File: src/rtl/pipe_ctrl_pkg.sv
// pipe_ctrl_pkg: shared state encoding and register-file constants for the pipeline controller
package pipe_ctrl_pkg;
   typedef enum logic [1:0] {RUN = 2'd0, MEM_WAIT = 2'd1, ERR = 2'd2} state_t;
   localparam int REG_W = 5;
   localparam logic [REG_W-1:0] REG_ZERO = '0;
endpackage

File: src/rtl/load_use_detect.sv
// load_use_detect: flags a load in EX whose destination feeds the instruction in ID
module load_use_detect
   import pipe_ctrl_pkg::*;
(
   input  logic             ex_mem_read,
   input  logic [REG_W-1:0] ex_rt,
   input  logic [REG_W-1:0] id_rs,
   input  logic [REG_W-1:0] id_rt,
   output logic             hazard
);
   // r0 is hardwired zero, so a load targeting it never creates a dependency
   assign hazard = ex_mem_read && ex_rt != REG_ZERO && (ex_rt == id_rs || ex_rt == id_rt);
endmodule

File: src/rtl/pipeline_ctrl.sv
// pipeline_ctrl: stall/flush sequencer with dmem wait timeout; PIPE_PERF_CNT_EN builds perf counters
module pipeline_ctrl
   import pipe_ctrl_pkg::*;
#(
   parameter int MEM_TIMEOUT = 15,
   parameter int TO_W        = 4
)
(
   input  logic             clk,
   input  logic             rst,
   input  logic [REG_W-1:0] id_rs,
   input  logic [REG_W-1:0] id_rt,
   input  logic             ex_mem_read,
   input  logic [REG_W-1:0] ex_rt,
   input  logic             ex_branch_taken,
   input  logic             mem_access,
   input  logic             dmem_ready,
   output logic             dmem_req,
   output logic             pc_en,
   output logic             ifid_en,
   output logic             idex_en,
   output logic             exmem_en,
   output logic             memwb_en,
   output logic             ifid_flush,
   output logic             idex_flush,
   output logic             exmem_flush,
   output logic             timeout_err,
   output logic [1:0]       ctrl_state,
   output logic [31:0]      stall_cnt,
   output logic [31:0]      flush_cnt,
   output logic [31:0]      wait_cnt
);
   state_t state, nxt;
   logic [TO_W-1:0] cnt, cnt_nxt;
   logic lu, rules, freeze;
   load_use_detect u_lud (
      .ex_mem_read (ex_mem_read),
      .ex_rt       (ex_rt),
      .id_rs       (id_rs),
      .id_rt       (id_rt),
      .hazard      (lu)
   );
   always_ff @(posedge clk) begin
      if (!rst) begin
         state <= RUN;
         cnt   <= '0;
      end else begin
         state <= nxt;
         cnt   <= cnt_nxt;
      end
   end
   // rules: branch/load-use logic is live this cycle; freeze: every register holds
   always_comb begin
      nxt         = RUN;
      cnt_nxt     = '0;
      rules       = 1'b0;
      freeze      = 1'b0;
      dmem_req    = 1'b0;
      exmem_flush = 1'b0;
      case (state)
         RUN: begin
            dmem_req = mem_access;
            freeze   = mem_access && !dmem_ready;
            rules    = !freeze;
            nxt      = freeze ? MEM_WAIT : RUN;
            cnt_nxt  = freeze ? TO_W'(1) : '0;
         end
         MEM_WAIT: begin
            dmem_req    = 1'b1;
            freeze      = !dmem_ready;
            rules       = dmem_ready;
            exmem_flush = freeze && cnt == TO_W'(MEM_TIMEOUT);
            nxt         = dmem_ready ? RUN : exmem_flush ? ERR : MEM_WAIT;
            cnt_nxt     = freeze && !exmem_flush ? cnt + 1'b1 : '0;
         end
         ERR: begin
            freeze = 1'b1;
            nxt    = ERR;
         end
         default: ;
      endcase
      if (!rst) begin
         freeze      = 1'b0;
         rules       = 1'b0;
         dmem_req    = 1'b0;
         exmem_flush = 1'b0;
      end
      // a taken branch flushes the load-dependent instr in ID, so it suppresses the stall
      ifid_flush = rules && ex_branch_taken;
      idex_flush = rules && (ex_branch_taken || lu);
      pc_en      = !freeze && !(rules && lu && !ex_branch_taken);
      ifid_en    = pc_en;
      idex_en    = !freeze;
      exmem_en   = !freeze;
      memwb_en   = !freeze;
   end
   assign timeout_err = state == ERR;
   assign ctrl_state  = state;
`ifdef PIPE_PERF_CNT_EN
   logic [31:0] s_q, f_q, w_q;
   always_ff @(posedge clk) begin
      if (!rst) begin
         s_q <= '0;
         f_q <= '0;
         w_q <= '0;
      end else begin
         if (!pc_en && state != ERR && s_q != '1) s_q <= s_q + 32'd1;
         if ((ifid_flush || idex_flush) && f_q != '1) f_q <= f_q + 32'd1;
         if (state == MEM_WAIT && w_q != '1) w_q <= w_q + 32'd1;
      end
   end
   assign stall_cnt = s_q;
   assign flush_cnt = f_q;
   assign wait_cnt  = w_q;
`else
   assign stall_cnt = '0;
   assign flush_cnt = '0;
   assign wait_cnt  = '0;
`endif
endmodule

File: config.mk
export PLATFORM = ihp-sg13g2
export DESIGN_NAME = pipeline_ctrl
export DESIGN_NICKNAME = d
export VERILOG_FILES = /design/src/rtl/pipe_ctrl_pkg.sv /design/src/rtl/load_use_detect.sv /design/src/rtl/pipeline_ctrl.sv
export SDC_FILE = /design/constraint.sdc
export NUM_CORES = 1
export LEC_CHECK = 0
export BUFFER_PORTS_ARGS = -buffer_cell sg13g2_buf_2
export CAP_MARGIN = 5
export CORE_UTILIZATION = 32
export DETAILED_ROUTE_END_ITERATION = 6
export GPL_ROUTABILITY_DRIVEN = 0
export GPL_TIMING_DRIVEN = 0
export MAX_ROUTING_LAYER = Metal4
export PLACE_DENSITY = 0.79
export SETUP_SLACK_MARGIN = 0.2
export SLEW_MARGIN = 20
export SYNTH_ARGS = -nofsm -noshare
export SYNTH_HDL_FRONTEND = slang
export SYNTH_HIERARCHICAL = 1
export SYNTH_SLANG_ARGS = --single-unit
File: constraint.sdc
create_clock -name clk -period 1.32 [get_ports clk]
set_clock_uncertainty 0.1 [all_clocks]
set_input_delay 0.33 -clock clk [delete_from_list [all_inputs] [get_ports clk]]
set_output_delay 0.33 -clock clk [all_outputs]
set_load 0.01 [all_outputs]
==> flow_summary.yaml, run 1 <==
outcome:
  run_status: "complete, but fails checks"
  violations: "setup timing"
clock_network:
  clk_latency_ns: 0.16
  clk_pin_slew_ns: 0.03
  hold_buffers: 0
  cts-root-buf: "buf_4"
  numCtsBuffers: 3
  tritoncts: "done"
  clockBufferDepth: 2
  htreeDepth: 1
  cts.sinks: 6
sta:
  fmax_mhz: 633
  layout_setup_ws_ns: -0.259
  worst_slew_pin_slew_ns: 0.161
  hold_violations: 0
  finalCritPeriodShare_pct: 120
  post-route-min-period_ns: 1.58
  setup_tns_ns: -0.699
  slew_viol_final: 0
  hold_ws_ns: 0.278
  relSlewSlack_pct: 93.6
  rsz0062_at_grt: "yes"
  drv_fanout: 0
  setup_viol: 3
power_and_ir_drop:
  power.density_nw_per_um2: 207
  leakagePower_nw: 124
  vdd_drop_max_mv: 2.75
global_routing:
  antenna_found_initial: 0
  overflow: 0
  grt_usage_pct: 9.10
  grt_max_degree: 7
  grt_pass1_wl_microns: 7660
  first_global_vias: 1024
setup_path:
  end_kind: "output port"
  crit_fanout: 3
  critPathRequiredTime_ns: 0.89
  path_class: "input port to output port"
  arrival_ns: 1.15
  cp-start-kind: "input port"
floorplan:
  die-area_sq_um: 11100
  fp.dieH_microns: 105
  row_count: 18
  initial_core_util_pct: 33.4
  pin_count: 129
  fp.dieW_microns: 105
  coreArea_sq_um: 4740
  taps: 0
routing:
  wire_per_inst_microns: 17.7
  metal4WireLength_microns: 109
  remaining_drc_errors: 0
  wl_microns: 5540
  first_pass_iters: 4
  postRouteAntennaNets: 0
  drt_iter0_markers: 32
  avgViaCountPerCell: 3.30
  metal2Wirelength_microns: 3270
  dr_wl_metal3_microns: 2160
  vias: 1032
layout:
  final_nets: 336
  finalInstanceArea_sq_um: 3030
  final_core_util_pct: 64.1
  diodes: 0
  syn_to_final_growth_pct: 91.7
  drive_above_1_share_pct: 18.8
placement:
  placed_area_sq_um: 2600
  io_buffer_count: 32
  dpl_worst_slack_ns: -0.287
  hpwl_microns: 4540
synth:
  synthDistinctLibCells: 24
  seq_area_frac_synth_pct: 18.6
  post-synth-top-area-fraction_pct: 45.4
  yosys.area.top_type: "buf_1"
  syn_inst: 157
  ys_warn_count: 4
  synth_ff_type: "dfrbpq_1"
  syn_area_per_cell_sq_um: 10.1
  synthTopCellsByArea: "buf_1 (45%), dfrbpq_1 (19%), xor2_1 (7.3%), xnor2_1 (4.6%), nor2_1 (3.2%)"
  ys_ff_latch: 6
  yosys-top-cells-count: "buf_1 (99), xor2_1 (8), nor2_1 (7)"
  post-synth-top-count-cell: "buf_1"
  synth_area_sq_um: 1580
worst_hold_path:
  min_path_type: "register to register"
run:
  drv_cap: 0
layer usage:
metal / vias up / GRT usage [%] / part of all wire (%)
Metal1: 612 / - / -
Metal2: 398 / 17.1 / 59
Metal3: 22 / 9.91 / 39
Metal4: 0 / 0 / 2.0
Metal5: - / - / 0
worst paths after layout:
kind	startpoint	endpoint	slack, ns	cells past startpoint
max	ex_rt[1]	pc_en	-0.26	10
min	ctrl_state[0]$_SDFF_PN0_	cnt[0]$_SDFF_PN0_	0.28	2
max reg2reg	cnt[0]$_SDFF_PN0_	ctrl_state[1]$_SDFF_PN0_	0.09	9
min reg2reg	ctrl_state[0]$_SDFF_PN0_	cnt[0]$_SDFF_PN0_	0.28	2
per-stage QoR:
stage	total power [mW]	cells
2_1_floorplan	0.402	257
6_report	0.628	313
4_1_cts	0.602	309
3_3_place_gp	0.442	289
3_5_place_dp	0.443	289
5_1_grt	0.666	313
where the power goes:
| group | internal (mW) | total [mW] | switching, mW |
|---|---|---|---|
| sequential | 0.251 | 0.253 | 0.00141 |
| clock | 0.0827 | 0.127 | 0.0444 |
| combinational | 0.118 | 0.248 | 0.131 |
| total | 0.452 | 0.628 | 0.176 |
cell families after synthesis:
group / synth area share (%)
other: 0.917
AOI/OAI and AO/OA: 4.82
DFF: 18.6
and+or+nand+nor: 17.7
xor gates and xnor gates: 11.9
buffers and inverters: 46.1
sequential cells by signal (all words and copies together) (netlist names):
name / cells
cnt: 4
ctrl_state: 2
area by class of cell:
type | instances | area (sq um)
Fill cell | 266 | 1700
Tie cell | 102 | 740
Buffer | 99 | 720
Timing Repair Buffer | 53 | 637
Multi-Input combinational cell | 48 | 577
Sequential cell | 6 | 305
Clock buffer | 3 | 43.5
Inverter | 2 | 10.9
placed cells by master, fill, tap and decap left out, types with 2 or more instances in the layout:
| master | count |
|---|---|
| nor3_2 | 3 |
| a21oi_1 | 2 |
| buf_8 | 5 |
| nor2b_2 | 2 |
| inv_1 | 2 |
| xnor2_1 | 5 |
| xor2_1 | 8 |
| and3_1 | 2 |
| buf_2 | 32 |
| or2_1 | 2 |
| nor2_2 | 2 |
| dfrbpq_2 | 6 |
| buf_16 | 3 |
| nor2_1 | 5 |
| buf_4 | 3 |
| nand3_1 | 3 |
| tiehi | 6 |
| tielo | 96 |
| o21ai_1 | 4 |
| buf_1 | 112 |
worst max-delay path, cell delays in order:
cell	delay, ns
buf_16	0.06
xor2_1	0.11
nor3_2	0.10
nand3_1	0.10
a21oi_2	0.10
nand2b_1	0.07
o21ai_1	0.05
o21ai_1	0.08
buf_1	0.07
buf_2	0.08
repair_timing:
| item | in CTS | in global routing |
|---|---|---|
| setup buffers | 17 | 4 |
| cloned | 0 | 0 |
| resized for setup | 21 | 7 |
| setup endpoints to repair | 10 | 10 |
| pin swaps | 15 | 14 |
Note: power is estimated with default switching activity, not from simulation.
==> inputs of run 2 (changes only) <==
CELL_PAD_IN_SITES_DETAIL_PLACEMENT = 2   (was default)
CELL_PAD_IN_SITES_GLOBAL_PLACEMENT = 2   (was default)
CORE_UTILIZATION = 13   (was 32)
PLACE_DENSITY = default   (was 0.79)
PLACE_DENSITY_LB_ADDON = 0.1   (was default)
REMOVE_ABC_BUFFERS = 1   (was default)
==> run 2 against run 1 <==
  * The run still ends with setup timing unresolved
  * Combinational power down 28%
  * Cell count is 29% lower
  * Design area decreased by 24%
  * Die area grew 90%
  * First-iteration DRC count shrank 41%
  * Wire length grew 6.1%
  * Critical path depth is 2 lower
==> flow_summary.yaml, run 2 (synthesized netlist as in run 1, its figures left out) <==
outcome:
  run_status: "complete, but fails checks"
  violations: "setup timing"
layout:
  largest_reg_flops: 4
  final_nets: 246
  diodes: 0
  final_core_util_pct: 19.9
  syn_to_final_growth_pct: 46.7
  mostFrequentLayoutCells: "tielo (96), buf_2 (34), buf_1 (22), xor2_1 (8), tiehi (6)"
  num-fill-cells: 925
  finalInstanceArea_sq_um: 2320
  drive_above_1_share_pct: 25.6
  final_common_cell: "tielo"
  top_register: "cnt"
  finalNonFillerCells: 223
worst_hold_path:
  min_path_type: "register to register"
clock_network:
  clk_pin_slew_ns: 0.04
  clockBufferDepth: 2
  htreeDepth: 1
  numCtsBuffers: 3
  clk_latency_ns: 0.16
  cts-root-buf: "buf_4"
  tritoncts: "done"
  cts.sinks: 6
routing:
  drt_iter0_markers: 19
  avgViaCountPerCell: 3.43
  vias: 766
  remaining_drc_errors: 0
  wl_microns: 5870
  wire_per_inst_microns: 26.3
  first_pass_iters: 4
  postRouteAntennaNets: 0
sta:
  setup_tns_ns: -0.680
  rsz0062_at_grt: "yes"
  setup_viol: 4
  hold_violations: 0
  layout_setup_ws_ns: -0.225
  relSlewSlack_pct: 94.5
  slew_viol_final: 0
  post-route-min-period_ns: 1.54
  finalCritPeriodShare_pct: 117
  drv_fanout: 0
  worst_slew_pin_slew_ns: 0.137
  hold_ws_ns: 0.275
  fmax_mhz: 647
floorplan:
  pin_count: 129
  row_count: 28
  taps: 0
  fp.dieH_microns: 145
  fp.dieW_microns: 145
  coreArea_sq_um: 11600
  initial_core_util_pct: 13.6
  die-area_sq_um: 21100
placement:
  placed_area_sq_um: 1880
  place_inst: 190
  io_buffer_count: 32
  dpl_worst_slack_ns: -0.303
  hpwl_microns: 4890
setup_path:
  path_class: "input port to output port"
  critPathRequiredTime_ns: 0.89
  cp-start-kind: "input port"
  end_kind: "output port"
  crit_fanout: 3
  arrival_ns: 1.11
power_and_ir_drop:
  vdd_drop_max_mv: 2.95
  leakagePower_nw: 576
  power.density_nw_per_um2: 244
  fin_total_pwr_uw: 567
global_routing:
  overflow: 0
  grt_max_degree: 8
  grt_usage_pct: 4.84
  grt_pass1_wl_microns: 7880
  antenna_found_initial: 0
  first_global_vias: 870
run:
  drv_cap: 0
-- run 2: cell types whose count changed in the layout (fill, tap and decap cells not counted), sizes merged --
| cell | before | now |
|---|---|---|
| buf | 155 | 65 |
-- run 2: worst paths after layout --
check                                              start                        to  slack [ns]  depth (start not counted)
worst max-delay path                            ex_rt[0]                   ifid_en       -0.22                          8
worst min-delay path            ctrl_state[0]$_SDFF_PN0_         cnt[0]$_SDFF_PN0_        0.28                          2
worst max register to register         cnt[2]$_SDFF_PN0_  ctrl_state[0]$_SDFF_PN0_       -0.03                         13
worst min register to register  ctrl_state[0]$_SDFF_PN0_         cnt[0]$_SDFF_PN0_        0.28                          2
-- run 2: metal layers --
layer	vias up	wire (microns)	part of all wire [%]	track usage, %
Metal5	-	0	0	-
Metal4	0	102	1.7	0
Metal3	14	2280	39	4.99
Metal2	322	3490	59	9.48
Metal1	430	-	-	-
-- run 2: what timing repair did --
action / CTS / global route
hold buffers: 0 / 0
pin swaps: 13 / 11
resized for setup: 15 / 11
endpoints found under the setup margin: 10 / 12
setup buffers: 24 / 6
-- run 2: worst max-delay path: stages --
cell and delay, ns:
buf_2 0.07, or4_1 0.21, o21ai_1 0.11, a21oi_2 0.05, nand2b_1 0.05, o21ai_1 0.05, o21ai_1 0.12, buf_2 0.12
-- run 2: area by class of cell --
| type | instances | area (sq um) | share of cell area, % |
|---|---|---|---|
| multi-input combinational | 48 | 570 | 24.6 |
| clock buffer | 3 | 43.5 | 1.88 |
| sequential | 6 | 303 | 13.1 |
| timing repair buffer | 62 | 653 | 28.1 |
| inverter | 2 | 10.9 | 0.469 |
| tie | 102 | 740 | 31.9 |
-- run 2: report_power, final --
part           internal, mW  total, mW  switching, mW
registers             0.251      0.253        0.00173
clock network        0.0829      0.135         0.0520
logic                0.0640      0.179          0.115
total                 0.398      0.567          0.168
==> inputs of run 3 (changes only) <==
BUFFER_PORTS_ARGS = default   (was -buffer_cell sg13g2_buf_2)
CORE_UTILIZATION = 25   (was 13)
DONT_BUFFER_PORTS = 1   (was default)
==> run 3 against run 2 <==
  * The flow still finishes with violations (setup timing)
  * Count of clock-buffer cells in the layout did not move
  * Design area fell by 25%
  * Register-to-register slack improved by 0.40 ns
  * Setup slack improved by 0.087 ns
  * Die area fell by 38%
  * Utilization rose by 9.1 points
  * Power fell by 12%
  * Maximum frequency rose by 6.0%
  * Critical path type unchanged
  * Highest routed layer unchanged
==> flow_summary.yaml, run 3 (synthesized netlist as in run 1, its figures left out) <==
routing:
  remaining_drc_errors: 0
  first_pass_iters: 2
  vias: 574
  avgViaCountPerCell: 3.34
  wire_per_inst_microns: 27.7
  wl_microns: 4770
  postRouteAntennaNets: 0
  drt_iter0_markers: 26
clock_network:
  tritoncts: "done"
  cts-root-buf: "buf_4"
  clk_pin_slew_ns: 0.03
  clockBufferDepth: 2
  numCtsBuffers: 3
  cts.sinks: 6
  htreeDepth: 1
  clk_latency_ns: 0.16
  hold_buffers: 0
layout:
  num-fill-cells: 468
  multi_input_area_sq_um: 561
  final_common_cell: "tielo"
  final_nets: 195
  drive_above_1_share_pct: 10.5
  final_core_util_pct: 29.1
  diodes: 0
  mostFrequentLayoutCells: "tielo (96), buf_1 (9), xor2_1 (8), tiehi (6)"
  regArea_sq_um: 303
  largest_reg_flops: 4
  syn_to_final_growth_pct: 10.1
  finalInstanceArea_sq_um: 1740
  top_register: "cnt"
sta:
  relSlewSlack_pct: 85.6
  layout_setup_ws_ns: -0.138
  rsz0062_at_grt: "yes"
  worst_slew_pin_slew_ns: 0.360
  finalCritPeriodShare_pct: 110
  post-route-min-period_ns: 1.46
  setup_viol: 3
  hold_violations: 0
  drv_fanout: 0
  fmax_mhz: 686
  slew_viol_final: 0
global_routing:
  grt_max_degree: 8
  overflow: 0
  first_global_vias: 650
  antenna_found_initial: 0
  grt_usage_pct: 6.23
  grt_pass1_wl_microns: 6030
power_and_ir_drop:
  leakagePower_nw: 257
  fin_total_pwr_uw: 501
  vdd_drop_max_mv: 1.66
  power.density_nw_per_um2: 288
placement:
  placed_area_sq_um: 1590
  dpl_worst_slack_ns: -0.164
  io_buffer_count: 0
  hpwl_microns: 4220
outcome:
  run_status: "complete, but fails checks"
  violations: "setup timing"
setup_path:
  critPathRequiredTime_ns: 0.89
  rrSetupSlack_ns: 0.37
  path_class: "input port to output port"
  arrival_ns: 1.03
  critPathCapture: "pc_en"
  timing.rr.start: "cnt[0]$_SDFF_PN0_"
  end_kind: "output port"
  cp-start-kind: "input port"
  crit-reg2reg-capture: "ctrl_state[1]$_SDFF_PN0_"
  critPathLaunch: "ex_rt[3]"
  reg2regPathDepth: 4
  crit_fanout: 3
floorplan:
  die-area_sq_um: 13100
  fp.dieH_microns: 115
  fp.dieW_microns: 115
  row_count: 20
  coreArea_sq_um: 5990
  pin_count: 129
  taps: 0
  initial_core_util_pct: 26.4
run:
  drv_cap: 0
worst_hold_path:
  min_path_type: "input port to register"
-- run 3: cell types whose count changed in the layout (fill, tap and decap cells not counted) --
cell     change
buf_1       -13
nor2_2       -1
and3_2       +1
a21oi_1      +1
nor2_1       +1
buf_2       -32
buf_16       -2
buf_8        -4
and3_1       -1
a21oi_2      -1
-- run 3: worst min path at each step --
| stage | from | slack (ns) | endpoint | cells after the start |
|---|---|---|---|---|
| after global routing | rst | 0.20 | ctrl_state[1]$_SDFF_PN0_ | 1 |
| final | rst | 0.20 | ctrl_state[1]$_SDFF_PN0_ | 1 |
| after global placement | cnt[0]$_SDFF_PN0_ | 0.23 | cnt[0]$_SDFF_PN0_ | 1 |
| after floorplan | cnt[0]$_SDFF_PN0_ | 0.20 | cnt[0]$_SDFF_PN0_ | 1 |
| after detailed placement | cnt[3]$_SDFF_PN0_ | 0.23 | cnt[3]$_SDFF_PN0_ | 2 |
| after CTS | rst | 0.19 | ctrl_state[1]$_SDFF_PN0_ | 1 |
-- run 3: cell type report --
cell class	instances	area share (%)
Clock buffer	3	2.50
Sequential cell	6	17.4
Multi-Input combinational cell	48	32.2
Timing Repair Buffer	11	4.79
Tie cell	102	42.5
Inverter	2	0.625
-- run 3: report_power, final --
part / total [mW] / switching, mW / internal [mW]
Sequential: 0.254 / 0.00315 / 0.251
Combinational: 0.120 / 0.0954 / 0.0248
Clock: 0.127 / 0.0439 / 0.0827
Total: 0.501 / 0.142 / 0.359
-- run 3: metrics by stage --
| step | TNS (ns) | instances | hold WS [ns] |
|---|---|---|---|
| floorplan | -0.110 | 158 | 0.197 |
| global placement | -0.408 | 158 | 0.229 |
| detailed placement | -0.421 | 158 | 0.228 |
| CTS | -0.433 | 168 | 0.195 |
| global route | -0.905 | 172 | 0.197 |
| finish | -0.360 | 172 | 0.198 |
-- run 3: critical path, cell delays in order --
cell	delay [ns]
or4_1	0.20
o21ai_1	0.10
a21oi_1	0.06
nand2b_1	0.05
o21ai_1	0.05
o21ai_1	0.24
-- run 3: per-layer routing --
| metal | part of all wire (%) | global-route usage [%] | up-vias | wire, microns |
|---|---|---|---|---|
| Metal1 | - | - | 328 | - |
| Metal2 | 57 | 11.7 | 244 | 2710 |
| Metal3 | 43 | 6.80 | 2 | 2050 |
| Metal4 | 0.23 | 0 | 0 | 11 |
| Metal5 | 0 | - | - | 0 |
-- run 3: repair_timing --
item | 4_1_cts | 5_1_grt
endpoints found under the hold margin | 0 | 0
pin swaps | 6 | 5
setup buffers | 7 | 4
setup endpoints to repair | 10 | 9
gates resized for setup | 8 | 3
